File: config.mk
export PLATFORM = asap7
export DESIGN_NAME = video_frame_writer
export DESIGN_NICKNAME = d
export VERILOG_FILES = /design/src/rtl/video_cap_pkg.sv /design/src/rtl/vid_raster_counter.sv /design/src/rtl/video_frame_writer.sv
export SDC_FILE = /design/constraint.sdc
export NUM_CORES = 1
export LEC_CHECK = 0
export ABC_CLOCK_PERIOD_IN_PS = 830
export CORE_AREA = 2.5 2.5 14.5 19.5
export CORNER = TC
export DETAILED_ROUTE_END_ITERATION = 8
export DIE_AREA = 0 0 17 22
export DONT_BUFFER_PORTS = 1
export PLACE_DENSITY = 0.52
export SLEW_MARGIN = 20
export SYNTH_ARGS = -nofsm -noshare
export SYNTH_HDL_FRONTEND = slang
export SYNTH_SLANG_ARGS = --single-unit
File: constraint.sdc
# times in ps, capacitances in fF
create_clock -name iClk -period 830 [get_ports iClk]
set_clock_uncertainty 10 [all_clocks]
set_input_delay 166 -clock iClk [delete_from_list [all_inputs] [get_ports iClk]]
set_output_delay 166 -clock iClk [all_outputs]
set_load 1 [all_outputs]
File: src/rtl/video_cap_pkg.sv
// Shared types and default window geometry for the raster capture and display paths.
package video_cap_pkg;

    typedef enum logic [1:0] {
        IDLE    = 2'd0,
        WAIT_VS = 2'd1,
        CAPTURE = 2'd2,
        DONE    = 2'd3
    } cap_state_t;

    localparam int unsigned PIX_W      = 8;
    localparam int unsigned CNT_W      = 12;
    localparam int unsigned CSUM_W     = 16;

    localparam int unsigned DEF_WIN_X0 = 591;
    localparam int unsigned DEF_WIN_Y0 = 191;
    localparam int unsigned DEF_WIN_W  = 128;
    localparam int unsigned DEF_WIN_H  = 128;
    localparam int unsigned DEF_AW     = 14;

endpackage

File: src/rtl/vid_raster_counter.sv
// Sync edge detection, saturating column/line counters and the capture-window flag
// for a VGA-timed pixel stream.
module vid_raster_counter
    import video_cap_pkg::*;
#(
    parameter int unsigned WIN_X0 = DEF_WIN_X0,
    parameter int unsigned WIN_Y0 = DEF_WIN_Y0,
    parameter int unsigned WIN_W  = DEF_WIN_W,
    parameter int unsigned WIN_H  = DEF_WIN_H
) (
    input  logic iClk,
    input  logic iRst_L,
    input  logic iHsync,
    input  logic iVsync,
    input  logic iDe,
    output logic oSof_c,
    output logic oInWin_c
);

    localparam logic [CNT_W-1:0] CNT_MAX = {CNT_W{1'b1}};
    localparam logic [CNT_W-1:0] X_LO    = CNT_W'(WIN_X0);
    localparam logic [CNT_W-1:0] X_HI    = CNT_W'(WIN_X0 + WIN_W);
    localparam logic [CNT_W-1:0] Y_LO    = CNT_W'(WIN_Y0);
    localparam logic [CNT_W-1:0] Y_HI    = CNT_W'(WIN_Y0 + WIN_H);

    logic             hsyncQ;
    logic             vsyncQ;
    logic             deQ;
    logic [CNT_W-1:0] cx;
    logic [CNT_W-1:0] ly;
    logic             hsFall;

    // Syncs reset low so a reset release never looks like a falling edge.
    always_ff @(posedge iClk or negedge iRst_L) begin
        if (!iRst_L) begin
            hsyncQ <= 1'b0;
            vsyncQ <= 1'b0;
            deQ    <= 1'b0;
        end else begin
            hsyncQ <= iHsync;
            vsyncQ <= iVsync;
            deQ    <= iDe;
        end
    end

    assign hsFall = hsyncQ & ~iHsync;
    assign oSof_c = vsyncQ & ~iVsync;

    // cx counts qualified pixels already seen in this line; ly counts completed active lines.
    always_ff @(posedge iClk or negedge iRst_L) begin
        if (!iRst_L) begin
            cx <= '0;
            ly <= '0;
        end else begin
            if (hsFall) begin
                cx <= '0;
            end else if (iDe && (cx != CNT_MAX)) begin
                cx <= cx + CNT_W'(1);
            end

            if (oSof_c) begin
                ly <= '0;
            end else if (deQ && !iDe && (ly != CNT_MAX)) begin
                ly <= ly + CNT_W'(1);
            end
        end
    end

    assign oInWin_c = iDe && (cx >= X_LO) && (cx < X_HI) && (ly >= Y_LO) && (ly < Y_HI);

endmodule

File: src/rtl/video_frame_writer.sv
// Captures one window of a raster pixel stream into image RAM per iArm.
// Optional CAPTURE_CHECKSUM_EN adds a 16-bit sum of the captured pixels.
module video_frame_writer
    import video_cap_pkg::*;
#(
    parameter int unsigned WIN_X0 = DEF_WIN_X0,
    parameter int unsigned WIN_Y0 = DEF_WIN_Y0,
    parameter int unsigned WIN_W  = DEF_WIN_W,
    parameter int unsigned WIN_H  = DEF_WIN_H,
    parameter int unsigned AW     = DEF_AW
) (
    input  logic             iClk,
    input  logic             iRst_L,
    input  logic             iArm,
    input  logic             iHsync,
    input  logic             iVsync,
    input  logic             iDe,
    input  logic [PIX_W-1:0] iPixel,
    output logic [AW-1:0]    oWrAddr,
    output logic [PIX_W-1:0] oWrData,
    output logic             oWrEn,
    output logic             oBusy,
    output logic             oDone,
    output logic             oShort
`ifdef CAPTURE_CHECKSUM_EN
    ,
    output logic [CSUM_W-1:0] oChecksum
`endif
);

    localparam int unsigned   NPIX      = WIN_W * WIN_H;
    localparam logic [AW-1:0] LAST_ADDR = AW'(NPIX - 1);

    cap_state_t       state;
    cap_state_t       stateNext;
    logic [AW-1:0]    addrCnt;
    logic [AW-1:0]    addrNext;
    logic [AW-1:0]    wrAddrNext;
    logic [PIX_W-1:0] wrDataNext;
    logic             wrEnNext;
    logic             busyNext;
    logic             doneNext;
    logic             shortNext;
    logic             sof;
    logic             inWin;

    vid_raster_counter #(
        .WIN_X0 (WIN_X0),
        .WIN_Y0 (WIN_Y0),
        .WIN_W  (WIN_W),
        .WIN_H  (WIN_H)
    ) uRaster (
        .iClk     (iClk),
        .iRst_L   (iRst_L),
        .iHsync   (iHsync),
        .iVsync   (iVsync),
        .iDe      (iDe),
        .oSof_c   (sof),
        .oInWin_c (inWin)
    );

    always_ff @(posedge iClk or negedge iRst_L) begin
        if (!iRst_L) begin
            state   <= IDLE;
            addrCnt <= '0;
            oWrEn   <= 1'b0;
            oWrAddr <= '0;
            oWrData <= '0;
            oBusy   <= 1'b0;
            oDone   <= 1'b0;
            oShort  <= 1'b0;
        end else begin
            state   <= stateNext;
            addrCnt <= addrNext;
            oWrEn   <= wrEnNext;
            oWrAddr <= wrAddrNext;
            oWrData <= wrDataNext;
            oBusy   <= busyNext;
            oDone   <= doneNext;
            oShort  <= shortNext;
        end
    end

    // SOF outranks a pixel in the same cycle; an arm coinciding with SOF waits for the next one.
    always_comb begin
        stateNext  = state;
        addrNext   = addrCnt;
        wrEnNext   = 1'b0;
        wrAddrNext = oWrAddr;
        wrDataNext = oWrData;
        doneNext   = oDone;
        shortNext  = oShort;
        case (state)
            IDLE, DONE: begin
                if (iArm) begin
                    stateNext = WAIT_VS;
                    doneNext  = 1'b0;
                    shortNext = 1'b0;
                end
            end
            WAIT_VS: begin
                if (sof) begin
                    stateNext = CAPTURE;
                    addrNext  = '0;
                end
            end
            CAPTURE: begin
                if (sof) begin
                    stateNext = DONE;
                    doneNext  = 1'b1;
                    shortNext = 1'b1;
                end else if (inWin) begin
                    wrEnNext   = 1'b1;
                    wrAddrNext = addrCnt;
                    wrDataNext = iPixel;
                    addrNext   = addrCnt + AW'(1);
                    if (addrCnt == LAST_ADDR) begin
                        stateNext = DONE;
                        doneNext  = 1'b1;
                    end
                end
            end
            default: stateNext = IDLE;
        endcase
        busyNext = (stateNext == WAIT_VS) || (stateNext == CAPTURE);
    end

`ifdef CAPTURE_CHECKSUM_EN
    // Running sum restarts when a capture begins and follows every write strobe.
    always_ff @(posedge iClk or negedge iRst_L) begin
        if (!iRst_L) begin
            oChecksum <= '0;
        end else if ((state == WAIT_VS) && sof) begin
            oChecksum <= '0;
        end else if (wrEnNext) begin
            oChecksum <= oChecksum + CSUM_W'(iPixel);
        end
    end
`endif

endmodule

==> results.tsv, run 1 <==
stage	metric	value	unit
status	status	completed	
cts	cts_setup_buffers	0	
critical_path	crit_chain	OR4x1 -> AO21x1 -> XOR2x2 -> AND5x1 -> BUFx3 -> OR2x2 -> OA21x2	
global_route	top_usage_layer	M3	
finish	final_nets	435	
sta	tns	0	ps
sta	rsz0062_at_grt	no	
synthesis	ys_types	26	
route	wirelength	1025	um
route	vias_per_cell	5.922	
critical_path	crit_path_end_kind	flop	
synthesis	syn_inst	353	
synthesis	yosysTopAreaCell	DFFASRHQNx1	
sta	fin_crit	406.4	ps
critical_path	slowest_stage	DFFASRHQNx1	
global_route	grtUsageTotal	3.347	%
sta	slew_violations	0	
global_route	grt_max_degree	70	
finish	layout-drive-gt1-share	21.36	%
floorplanning	initial_core_util	25.64	%
cts	ctsRootBufferMaster	BUFx4	
cts	cts_resized	0	
cts	hold_buffers	0	
placed_design	globalplace.congestion	0.5094	
critical_path	critPathKind	reg -> reg	
cts	clk_pin_slew	22	ps
power_and_ir_drop	p_leak	0.04079	uW
sta	max_freq	2.460	GHz
sta	finalHoldViolCount	0	
synthesis	ys_seq_elements	69	
finish	area_delta_synth_final	15.00	%
critical_path	max_stage_delay	76	ps
global_route	globalRoutem4Util	1.455	%
floorplanning	die_h	22	um
route	ant_nets	0	
cts	clkLatencyLatePin	63	ps
global_route	grt_pass1_vias	3047	
synthesis	synth_seq_area_share	51.07	%
cts	ctsLongestPathBuffers	2	
global_route	grt.m2_usage	6.472	%
floorplanning	row_count	62	
floorplanning	core_area	199.8	um^2
floorplanning	die_area	374.0	um^2
cts	cts_inserted_buffers	9	
cts	cts.sinks	69	
cts	cts_tree	done	
critical_path	crit_arrival	441	ps
finish	n_fill_cell	942	
route	drtIter0Drc	31	
route	dr.pass1.iters	3	
floorplanning	io-pin-count	40	
route	vias	3257	
critical_path	worstPathRequired	865	ps
sta	timing.final.crit_share	48.97	%
critical_path	worstSetupStartpointType	flop	
run	max_cap_violations	0	
synthesis	avgSynthCellArea	0.1451	um^2
synthesis	yosys_warnings	1	
finish	antenna_cells	0	
global_route	grtUsagem3	7.219	%
synthesis	synth_top_area_share	51.07	%
critical_path	crit_fanout	45	
route	drcViolationCount	0	
cts	htreeDepth	3	
finish	final_util	29.48	%
floorplanning	die_x	17	um
placed_design	port_buffers	0	
sta	tightest_slew	136.4	ps
synthesis	synthesis.area	51.22	um^2
synthesis	synth_area_leaders	DFFASRHQNx1 51%, AO21x1 5.0%, OA21x2 4.8%, INVx1 4.5%, OR2x2 3.4%	
sta	setup_viol	0	
sta	maxSlewHeadroom	57.38	%
power_and_ir_drop	ir_drop	0.8625	mV
placed_design	hpwl	734	um
worst_hold_path	min_path_type	reg -> reg	
power_and_ir_drop	powerDensity	3051	nW/um^2
route	post_drt_wl_per_cell	1.864	um
global_route	grt_overflow	0	
global_route	grt_pass1_wl	1586	um
## final cells by class
class	instances	area, um^2	share of cell area, %
multi-input combinational	218	21.81	37.03
inverter	53	2.318	3.936
clock inverter	2	0.1458	0.2475
tie	69	3.018	5.124
tap	124	3.616	6.139
timing repair buffer	1	0.08748	0.1485
clock buffer	14	1.750	2.970
sequential	69	26.16	44.41
## power by group
group / total, uW / internal [uW] / switching, uW
clock network: 74.5 / 39.6 / 34.9
logic: 28.8 / 12.9 / 15.8
registers: 76.4 / 69.4 / 6.97
## metrics by stage
stage                     instances  total power [uW]  hold WS, ps  setup WS [ps]  cell area (um^2)
final                           550             179.7        50.15          423.6             58.90
after floorplan                 421             104.1        48.00          423.6             54.19
after CTS                       550             181.8        50.80          425.2             58.90
after detailed placement        534             107.4        51.51          389.8             57.01
after global routing            550             186.7        51.87          415.6             58.90
after global placement          534             107.0        51.03          391.4             57.01
## cell usage after synthesis, drive strengths merged
| library cell | instances |
|---|---|
| OA211 | 3 |
| AOI21 | 5 |
| NAND2 | 18 |
| TIEHI | 1 |
| OAI21 | 14 |
| OA21 | 24 |
| DFFASRHQN | 69 |
| AO21 | 29 |
| AO221 | 2 |
| AOI211 | 1 |
| INV | 53 |
| AND3 | 15 |
| AND2 | 16 |
| BUF | 12 |
| OR3 | 16 |
| NOR3 | 3 |
| OR2 | 20 |
| XOR2 | 6 |
| OR4 | 9 |
| AND4 | 3 |
| AND5 | 3 |
| XNOR2 | 5 |
| OR5 | 6 |
| NOR2 | 17 |
| AO32 | 3 |
## sequential cells by signal, indices dropped and copies added (netlist names), 2 cells and up
name and count:
oWrAddr 14, uRaster.ly 12, addrCnt 14, uRaster.cx 12, state 2, oWrData 8
## final timing paths
kind / to / slack [ps] / startpoint / cells after the start
worst min-delay path: oShort / 50 / oShort / 1
worst max-delay path: oWrData[0] / 424 / uRaster.cx[1] / 7
min in group asynchronous: oWrAddr[8] / 67 / iRst_L / 0
max in group asynchronous: uRaster.cx[5] / 712 / iRst_L / 0
worst min register to register: oShort / 50 / oShort / 1
worst max register to register: oWrData[0] / 424 / uRaster.cx[1] / 7
## logic make-up (layout without fill, tap and decap cells)
group / Yosys count / in the layout / share of synthesized area, %
and+or+nand+nor: 126 / 126 / 22.80
AOI/OAI and AO/OA: 81 / 81 / 16.34
DFF: 69 / 69 / 51.07
buffers and inverters: 65 / 70 / 6.262
xor gates and xnor gates: 11 / 11 / 3.444
other: 1 / 69 / 0.08540
## per-layer routing
| metal | routed length [um] | vias to the layer above |
|---|---|---|
| M2 | 373 | 1865 |
| M3 | 544 | 119 |
| M4 | 82 | 30 |
| M6 | 0 | 0 |
| M5 | 24 | 0 |
| M7 | 0 | - |
| M1 | - | 1243 |
## cell usage in the layout (no fill, tap or decap), types with 2 or more instances in the layout
master	instances
AO21x1	29
AND4x1	3
OA211x2	3
OR2x2	20
NOR2x1	17
INVx1	53
AO32x1	3
BUFx8	2
NOR3x1	3
DFFASRHQNx1	69
OAI21x1	14
NAND2x1	18
AND5x1	3
AO221x1	2
TIEHIx1	69
AND3x1	15
OA21x2	24
BUFx4	9
AOI21x1	5
OR3x1	16
BUFx10	2
INVx3	2
AND2x2	16
OR4x1	9
OR5x1	6
XOR2x2	6
XNOR2x2	5
## worst max-delay path: cells and delay by family, from the launching register on
kind,cells,cell delay [ps]
compound gates,2,55
xor+xnor,1,36
buf+inv,1,64
flops,1,76
simple gates,3,135
Note: power is estimated with default switching activity, not from simulation.
==> inputs of run 2 (changes only) <==
--- a/config.mk
+++ b/config.mk
@@ -5,11 +5,12 @@
 export SDC_FILE = /design/constraint.sdc
 export NUM_CORES = 1
 export LEC_CHECK = 0
-export ABC_CLOCK_PERIOD_IN_PS = 830
-export CORE_AREA = 2.5 2.5 14.5 19.5
+export ABC_AREA = 1
+export ABC_CLOCK_PERIOD_IN_PS = 375
+export CORE_AREA = 2.5 2.5 15.3 20.5
 export CORNER = TC
 export DETAILED_ROUTE_END_ITERATION = 8
-export DIE_AREA = 0 0 17 22
+export DIE_AREA = 0 0 17.8 23
 export DONT_BUFFER_PORTS = 1
 export PLACE_DENSITY = 0.52
 export SLEW_MARGIN = 20
==> constraint.sdc (replaced) <==
# times in ps, capacitances in fF
create_clock -name iClk -period 375 [get_ports iClk]
set_clock_uncertainty 10 [all_clocks]
set_input_delay 75 -clock iClk [delete_from_list [all_inputs] [get_ports iClk]]
set_output_delay 75 -clock iClk [all_outputs]
set_load 1 [all_outputs]
==> run 2 against run 1 <==
Compared with the run above: clock power grew 89%; critical path depth grew 2; via count grew 9.7%; global-route usage is essentially flat; cell area grew 14%; hold slack lost 45 ps; flip-flop and latch count is the same; wire length grew 6.1%; largest power group unchanged; highest routed layer unchanged.
==> results.tsv, run 2 <==
stage	metric	value	unit
route	drtIter0Drc	85	
critical_path	worstSetupStartpointType	flop	
status	status	completed	
synthesis	syn_inst	409	
cts	cts_setup_buffers	0	
sta	finalHoldViolCount	0	
sta	timing.final.crit_share	92.57	%
global_route	grt_pass1_wl	1754	um
finish	top_regs	addrCnt x14, oWrAddr x14	
synthesis	synthFlopType	DFFASRHQNx1	
power_and_ir_drop	powerDensity	7015	nW/um^2
finish	final_util	30.01	%
finish	antenna_cells	0	
global_route	grt_overflow	0	
critical_path	ff2ff_setup_slack	28	ps
cts	cts_inserted_buffers	9	
synthesis	yosys_warnings	1	
synthesis	synthesis.area	58.15	um^2
sta	slew_violations	0	
critical_path	critPathKind	reg -> reg	
power_and_ir_drop	ir_drop	1.553	mV
critical_path	crit_cells	9	
synthesis	async_reset_ff_share	100.0	%
critical_path	critPathTopFamily	simple AND/OR/NAND/NOR gates	
critical_path	max_stage_delay	81	ps
route	dr.pass1.iters	4	
synthesis	synth_seq_area_share	44.98	%
critical_path	worst-r2r-cell-count	9	
cts	ctsRootBufferMaster	BUFx4	
floorplanning	core_area	223.7	um^2
floorplanning	initial_core_util	26.00	%
cts	cts_tree	done	
cts	clk_pin_slew	25	ps
sta	maxSlewHeadroom	60.64	%
critical_path	crit_arrival	384	ps
synthesis	synth_top_area_share	44.98	%
synthesis	synth_most_common_cell	INVx1	
synthesis	synth_common_cells	71 x INVx1, 69 x DFFASRHQNx1, 52 x NOR2x1, 39 x NAND2x1, 37 x AO21x1	
route	ant_nets	0	
critical_path	crit_fanout	48	
placed_design	port_buffers	0	
cts	ctsLongestPathBuffers	2	
sta	tns	0	ps
placed_design	hpwl	818.4	um
run	max_cap_violations	0	
critical_path	endpoint	oWrAddr[13]	
critical_path	slowest_stage	DFFASRHQNx1	
floorplanning	io-pin-count	40	
synthesis	yosysTopAreaCell	DFFASRHQNx1	
route	vias_per_cell	5.618	
floorplanning	row_count	65	
route	drcViolationCount	0	
finish	final_nets	515	
finish	final_common_cell	INVx1	
critical_path	r2r-start	uRaster.cx[0]	
synthesis	ys_seq_elements	69	
finish	area_delta_synth_final	15.42	%
cts	cts.sinks	69	
critical_path	crit_chain	NOR2x2 -> NAND2x2 -> AND2x2 -> OAI21x1 -> NAND3x1 -> NOR3x1 -> BUFx6f -> NOR2x1 -> AO21x1	
finish	layout-drive-gt1-share	17.59	%
global_route	grt_pass1_vias	3426	
sta	max_freq	2.881	GHz
synthesis	synth_area_leaders	DFFASRHQNx1 45%, NOR2x1 7.8%, NAND2x1 5.9%, OAI21x1 5.6%, AO21x1 5.6%	
placed_design	place_inst	605	
synthesis	avgSynthCellArea	0.1422	um^2
synthesis	ys_types	28	
sta	fin_crit	347.1	ps
route	post_drt_wl_per_cell	1.711	um
critical_path	crit_start	uRaster.cx[0]	
power_and_ir_drop	p_leak	0.04562	uW
cts	clkLatencyLatePin	64	ps
sta	tightest_slew	125.9	ps
floorplanning	die_h	23	um
global_route	grt_max_degree	70	
critical_path	r2r_end	oWrAddr[13]	
finish	fin_cells	636	
floorplanning	die_area	409.4	um^2
worst_hold_path	min_path_type	in -> async	
floorplanning	die_x	17.80	um
sta	rsz0062_at_grt	no	
critical_path	worstPathRequired	412	ps
global_route	grtUsageTotal	3.319	%
placed_design	globalplace.congestion	0.5230	
sta	setup_viol	0	
route	wirelength	1088	um
critical_path	crit_path_end_kind	flop	
route	vias	3573	
finish	final_cell_mix	71 x INVx1, 69 x DFFASRHQNx1, 69 x TIEHIx1, 52 x NOR2x1, 39 x NAND2x1	
critical_path	path_buf_inv	1	
cts	htreeDepth	3	
==> run 2: area by class of cell <==
class	count	area (um^2)
fill	1039	156.5
tie	69	3.018
inverter	72	3.164
clock buffer	9	0.9185
timing repair buffer	23	1.954
clock inverter	7	0.6124
multi-input combinational	257	27.50
tap	130	3.791
sequential	69	26.16
==> run 2: where the power goes <==
part	total, uW	internal [uW]	leakage [uW]	switching, uW
clock	141	52.7	0.00179	88.8
sequential	201	182	0.0116	19.4
combinational	128	53.2	0.0322	74.8
==> run 2: repair_timing <==
action | CTS | global route
endpoints found under the setup margin | 0 | 0
hold buffers | 13 | 2
hold endpoints to repair | 78 | 2
==> run 2: per-stage QoR <==
step / area (um^2) / setup slack [ps] / hold WS [ps] / power [uW]
after floorplan: 61.12 / 43.84 / 43.84 / 313.5
after global placement: 64.39 / 34.51 / 46.65 / 327.4
after detailed placement: 64.39 / 27.09 / 46.46 / 328.5
after CTS: 66.97 / 27.18 / 0.5575 / 475.9
after global routing: 67.11 / 13.03 / 0.02613 / 491.5
final: 67.11 / 27.87 / 5.379 / 470.8
==> run 2: kinds of logic (layout without fill, tap and decap cells) <==
| group | count (synthesis) | count (layout) | share of synthesized area [%] |
|---|---|---|---|
| other | 1 | 69 | 0.07523 |
| xor gates and xnor gates | 19 | 19 | 5.241 |
| and+or+nand+nor | 139 | 139 | 23.90 |
| buffers and inverters | 82 | 111 | 7.648 |
| AOI/OAI and AO/OA | 99 | 99 | 18.15 |
| DFF | 69 | 69 | 44.98 |
==> run 2: worst reg2reg max path, stage delays in order, from the launching register on <==
cell and delay [ps]:
DFFASRHQNx1 81, NOR2x2 31, NAND2x2 26, AND2x2 26, OAI21x1 11, NAND3x1 28
NOR3x1 21, BUFx6f 41, NOR2x1 35, AO21x1 20
==> run 2: worst min-delay path by stage <==
stage / from / endpoint / depth (start not counted)
floorplan: iRst_L / addrCnt[0] / 0
global placement: iRst_L / oWrData[0] / 0
detailed placement: iRst_L / oWrData[0] / 0
CTS: iPixel[2] / oWrData[2] / 1
global route: iRst_L / oWrData[0] / 1
finish: iRst_L / oWrData[0] / 1
==> run 2: routing by layer <==
metal  GRT usage (%)  wire [um]  vias to the layer above
M1                 -          -                     1401
M2             6.582        403                     2031
M3             7.093        587                      105
M4             1.220         61                       36
M5             1.162         36                        0
M6                 0          0                        0
M7                 0          0                        -
==> inputs of run 3 (changes only) <==
--- a/config.mk
+++ b/config.mk
@@ -7,12 +7,12 @@
 export LEC_CHECK = 0
 export ABC_AREA = 1
 export ABC_CLOCK_PERIOD_IN_PS = 375
+export BUFFER_PORTS_ARGS = -buffer_cell BUFx2_ASAP7_75t_R
 export CORE_AREA = 2.5 2.5 15.3 20.5
 export CORNER = TC
 export DETAILED_ROUTE_END_ITERATION = 8
 export DIE_AREA = 0 0 17.8 23
-export DONT_BUFFER_PORTS = 1
-export PLACE_DENSITY = 0.52
+export PLACE_DENSITY = 0.54
 export SLEW_MARGIN = 20
 export SYNTH_ARGS = -nofsm -noshare
 export SYNTH_HDL_FRONTEND = slang
==> run 3 against run 2 <==
Compared with the run above: power increased by 4.8%; non-clock buffer count increased by 29; core utilization increased by 1.1 points; largest power group unchanged.
==> results.tsv, run 3 (synthesis results as in run 2) <==
stage	metric	value	unit
cts	htreeDepth	3	
sta	max_freq	2.884	GHz
route	top_layer	M5	
route	wl_m4	64	um
global_route	grt_overflow	0	
power_and_ir_drop	powerDensity	7090	nW/um^2
sta	rsz0062_at_grt	no	
finish	area_delta_synth_final	19.71	%
critical_path	path_buf_inv	1	
floorplanning	die_h	23	um
floorplanning	row_count	65	
route	ant_nets	0	
floorplanning	die_area	409.4	um^2
finish	n_fill_cell	1040	
placed_design	globalplace.congestion	0.4982	
floorplanning	core_area	223.7	um^2
global_route	grt_pass1_wl	1760	um
sta	timing.final.crit_share	92.47	%
critical_path	crit_arrival	381	ps
sta	maxSlewHeadroom	63.97	%
finish	antenna_cells	0	
finish	final_common_cell	INVx1	
critical_path	cp_common_cell	NOR2x2	
cts	clk_pin_slew	22	ps
status	status	completed	
route	wirelength	1063	um
sta	setup_viol	0	
finish	layout-drive-gt1-share	21.91	%
cts	ctsRootBufferMaster	BUFx4	
placed_design	placed_cell_area	67.67	um^2
power_and_ir_drop	p_leak	0.05006	uW
sta	tightest_slew	115.3	ps
worst_hold_path	min_path_type	in -> async	
route	drt-m2-wl	404	um
critical_path	critPathKind	reg -> reg	
cts	ctsLongestPathBuffers	2	
finish	fin_cells	664	
finish	final-seq-area	26.16	um^2
route	drcViolationCount	0	
finish	multi_input_area	27.50	um^2
critical_path	worstPathRequired	409	ps
route	vias_per_cell	5.476	
critical_path	crit_path_end_kind	flop	
sta	fin_crit	346.8	ps
route	post_drt_wl_per_cell	1.601	um
finish	final_nets	544	
route	drtIter0Drc	52	
cts	cts_inserted_buffers	9	
critical_path	crit_chain	NOR2x2 -> NAND2x2 -> OA21x2 -> NOR2x1 -> NOR2x2 -> NOR2x2 -> AOI21x1 -> BUFx6f -> NAND2x1 -> OAI21x1	
finish	top_regs	addrCnt x14, oWrAddr x14	
route	vias	3636	
finish	final_cell_mix	71 x INVx1, 69 x DFFASRHQNx1, 69 x TIEHIx1, 52 x NOR2x1, 43 x BUFx2	
critical_path	ff2ff_setup_slack	28	ps
sta	whs	14.36	ps
global_route	grt_max_degree	49	
critical_path	slowest_stage	DFFASRHQNx1	
floorplanning	initial_core_util	26.00	%
cts	clkLatencyLatePin	63	ps
sta	tns	0	ps
critical_path	worstSetupStartpointType	flop	
finish	final_util	31.12	%
run	max_cap_violations	0	
global_route	grtUsageTotal	3.284	%
global_route	grt_pass1_vias	3574	
cts	cts_tree	done	
critical_path	crit_fanout	16	
cts	cts.sinks	69	
critical_path	max_stage_delay	79	ps
cts	cts_setup_buffers	0	
sta	finalHoldViolCount	0	
finish	final_area	69.60	um^2
route	m3_length	554	um
placed_design	place_inst	647	
sta	slew_violations	0	
power_and_ir_drop	ir_drop	1.751	mV
floorplanning	die_x	17.80	um
critical_path	critPathTopFamily	simple AND/OR/NAND/NOR gates	
cts	cts_resized	0	
placed_design	port_buffers	39	
floorplanning	io-pin-count	40	
placed_design	hpwl	819.5	um
route	dr.pass1.iters	3	
[run 3: cell count changes in the layout (fill, tap and decap cells not counted)]
cell    previous run  this run
BUFx10             0         2
BUFx2             14        43
BUFx3              7         8
BUFx6f             1         2
BUFx8              1         3
INVx3              3         0
INVx4              1         0
INVx5              3         0
[run 3: per-stage QoR]
step / setup slack, ps / total power (uW)
after floorplan: 43.84 / 313.5
after global placement: 33.17 / 339.0
after detailed placement: 25.13 / 340.9
after CTS: 28.97 / 499.9
after global routing: 15.99 / 515.7
final: 28.23 / 493.5
[run 3: worst reg2reg max path: stages, from the launching register on]
cell	delay, ps
DFFASRHQNx1	79
NOR2x2	23
NAND2x2	25
OA21x2	33
NOR2x1	16
NOR2x2	18
NOR2x2	19
AOI21x1	35
BUFx6f	38
NAND2x1	22
OAI21x1	10
[run 3: routing by layer]
| layer | track usage, % | vias up |
|---|---|---|
| M1 | - | 1458 |
| M2 | 6.618 | 2031 |
| M3 | 6.913 | 112 |
| M4 | 1.002 | 35 |
| M5 | 1.375 | 0 |
| M6 | 0 | 0 |
| M7 | 0 | - |
[run 3: layout make-up]
cell class                      count  area share (%)
Multi-Input combinational cell    257           39.51
Tap cell                          130           5.446
Timing Repair Buffer               52           6.012
Clock buffer                       15           2.576
Tie cell                           69           4.336
Inverter                           72           4.545
Sequential cell                    69           37.58
[run 3: what timing repair did]
| action | in CTS | in global routing |
|---|---|---|
| hold endpoints to repair | 0 | 2 |
| setup endpoints to repair | 0 | 0 |
| hold buffers | 0 | 2 |
[run 3: power by group]
| part | switching (uW) | internal, uW | leakage [uW] | total, uW |
|---|---|---|---|---|
| logic | 76.0 | 57.5 | 0.0362 | 134 |
| registers | 19.1 | 182 | 0.0116 | 201 |
| clock network | 72.8 | 85.9 | 0.00223 | 159 |
| total | 168 | 326 | 0.0501 | 493 |
[run 3: path summary, 6_finish.rpt]
kind | startpoint | cells after the start | endpoint
worst max-delay path | uRaster.ly[1] | 10 | addrCnt[5]
worst min-delay path | iRst_L | 1 | oWrAddr[5]
worst max register to register | uRaster.ly[1] | 10 | addrCnt[5]
worst min register to register | uRaster.ly[9] | 1 | uRaster.ly[9]
max in group asynchronous | iRst_L | 2 | uRaster.cx[8]
min in group iClk | iPixel[7] | 2 | oWrData[7]
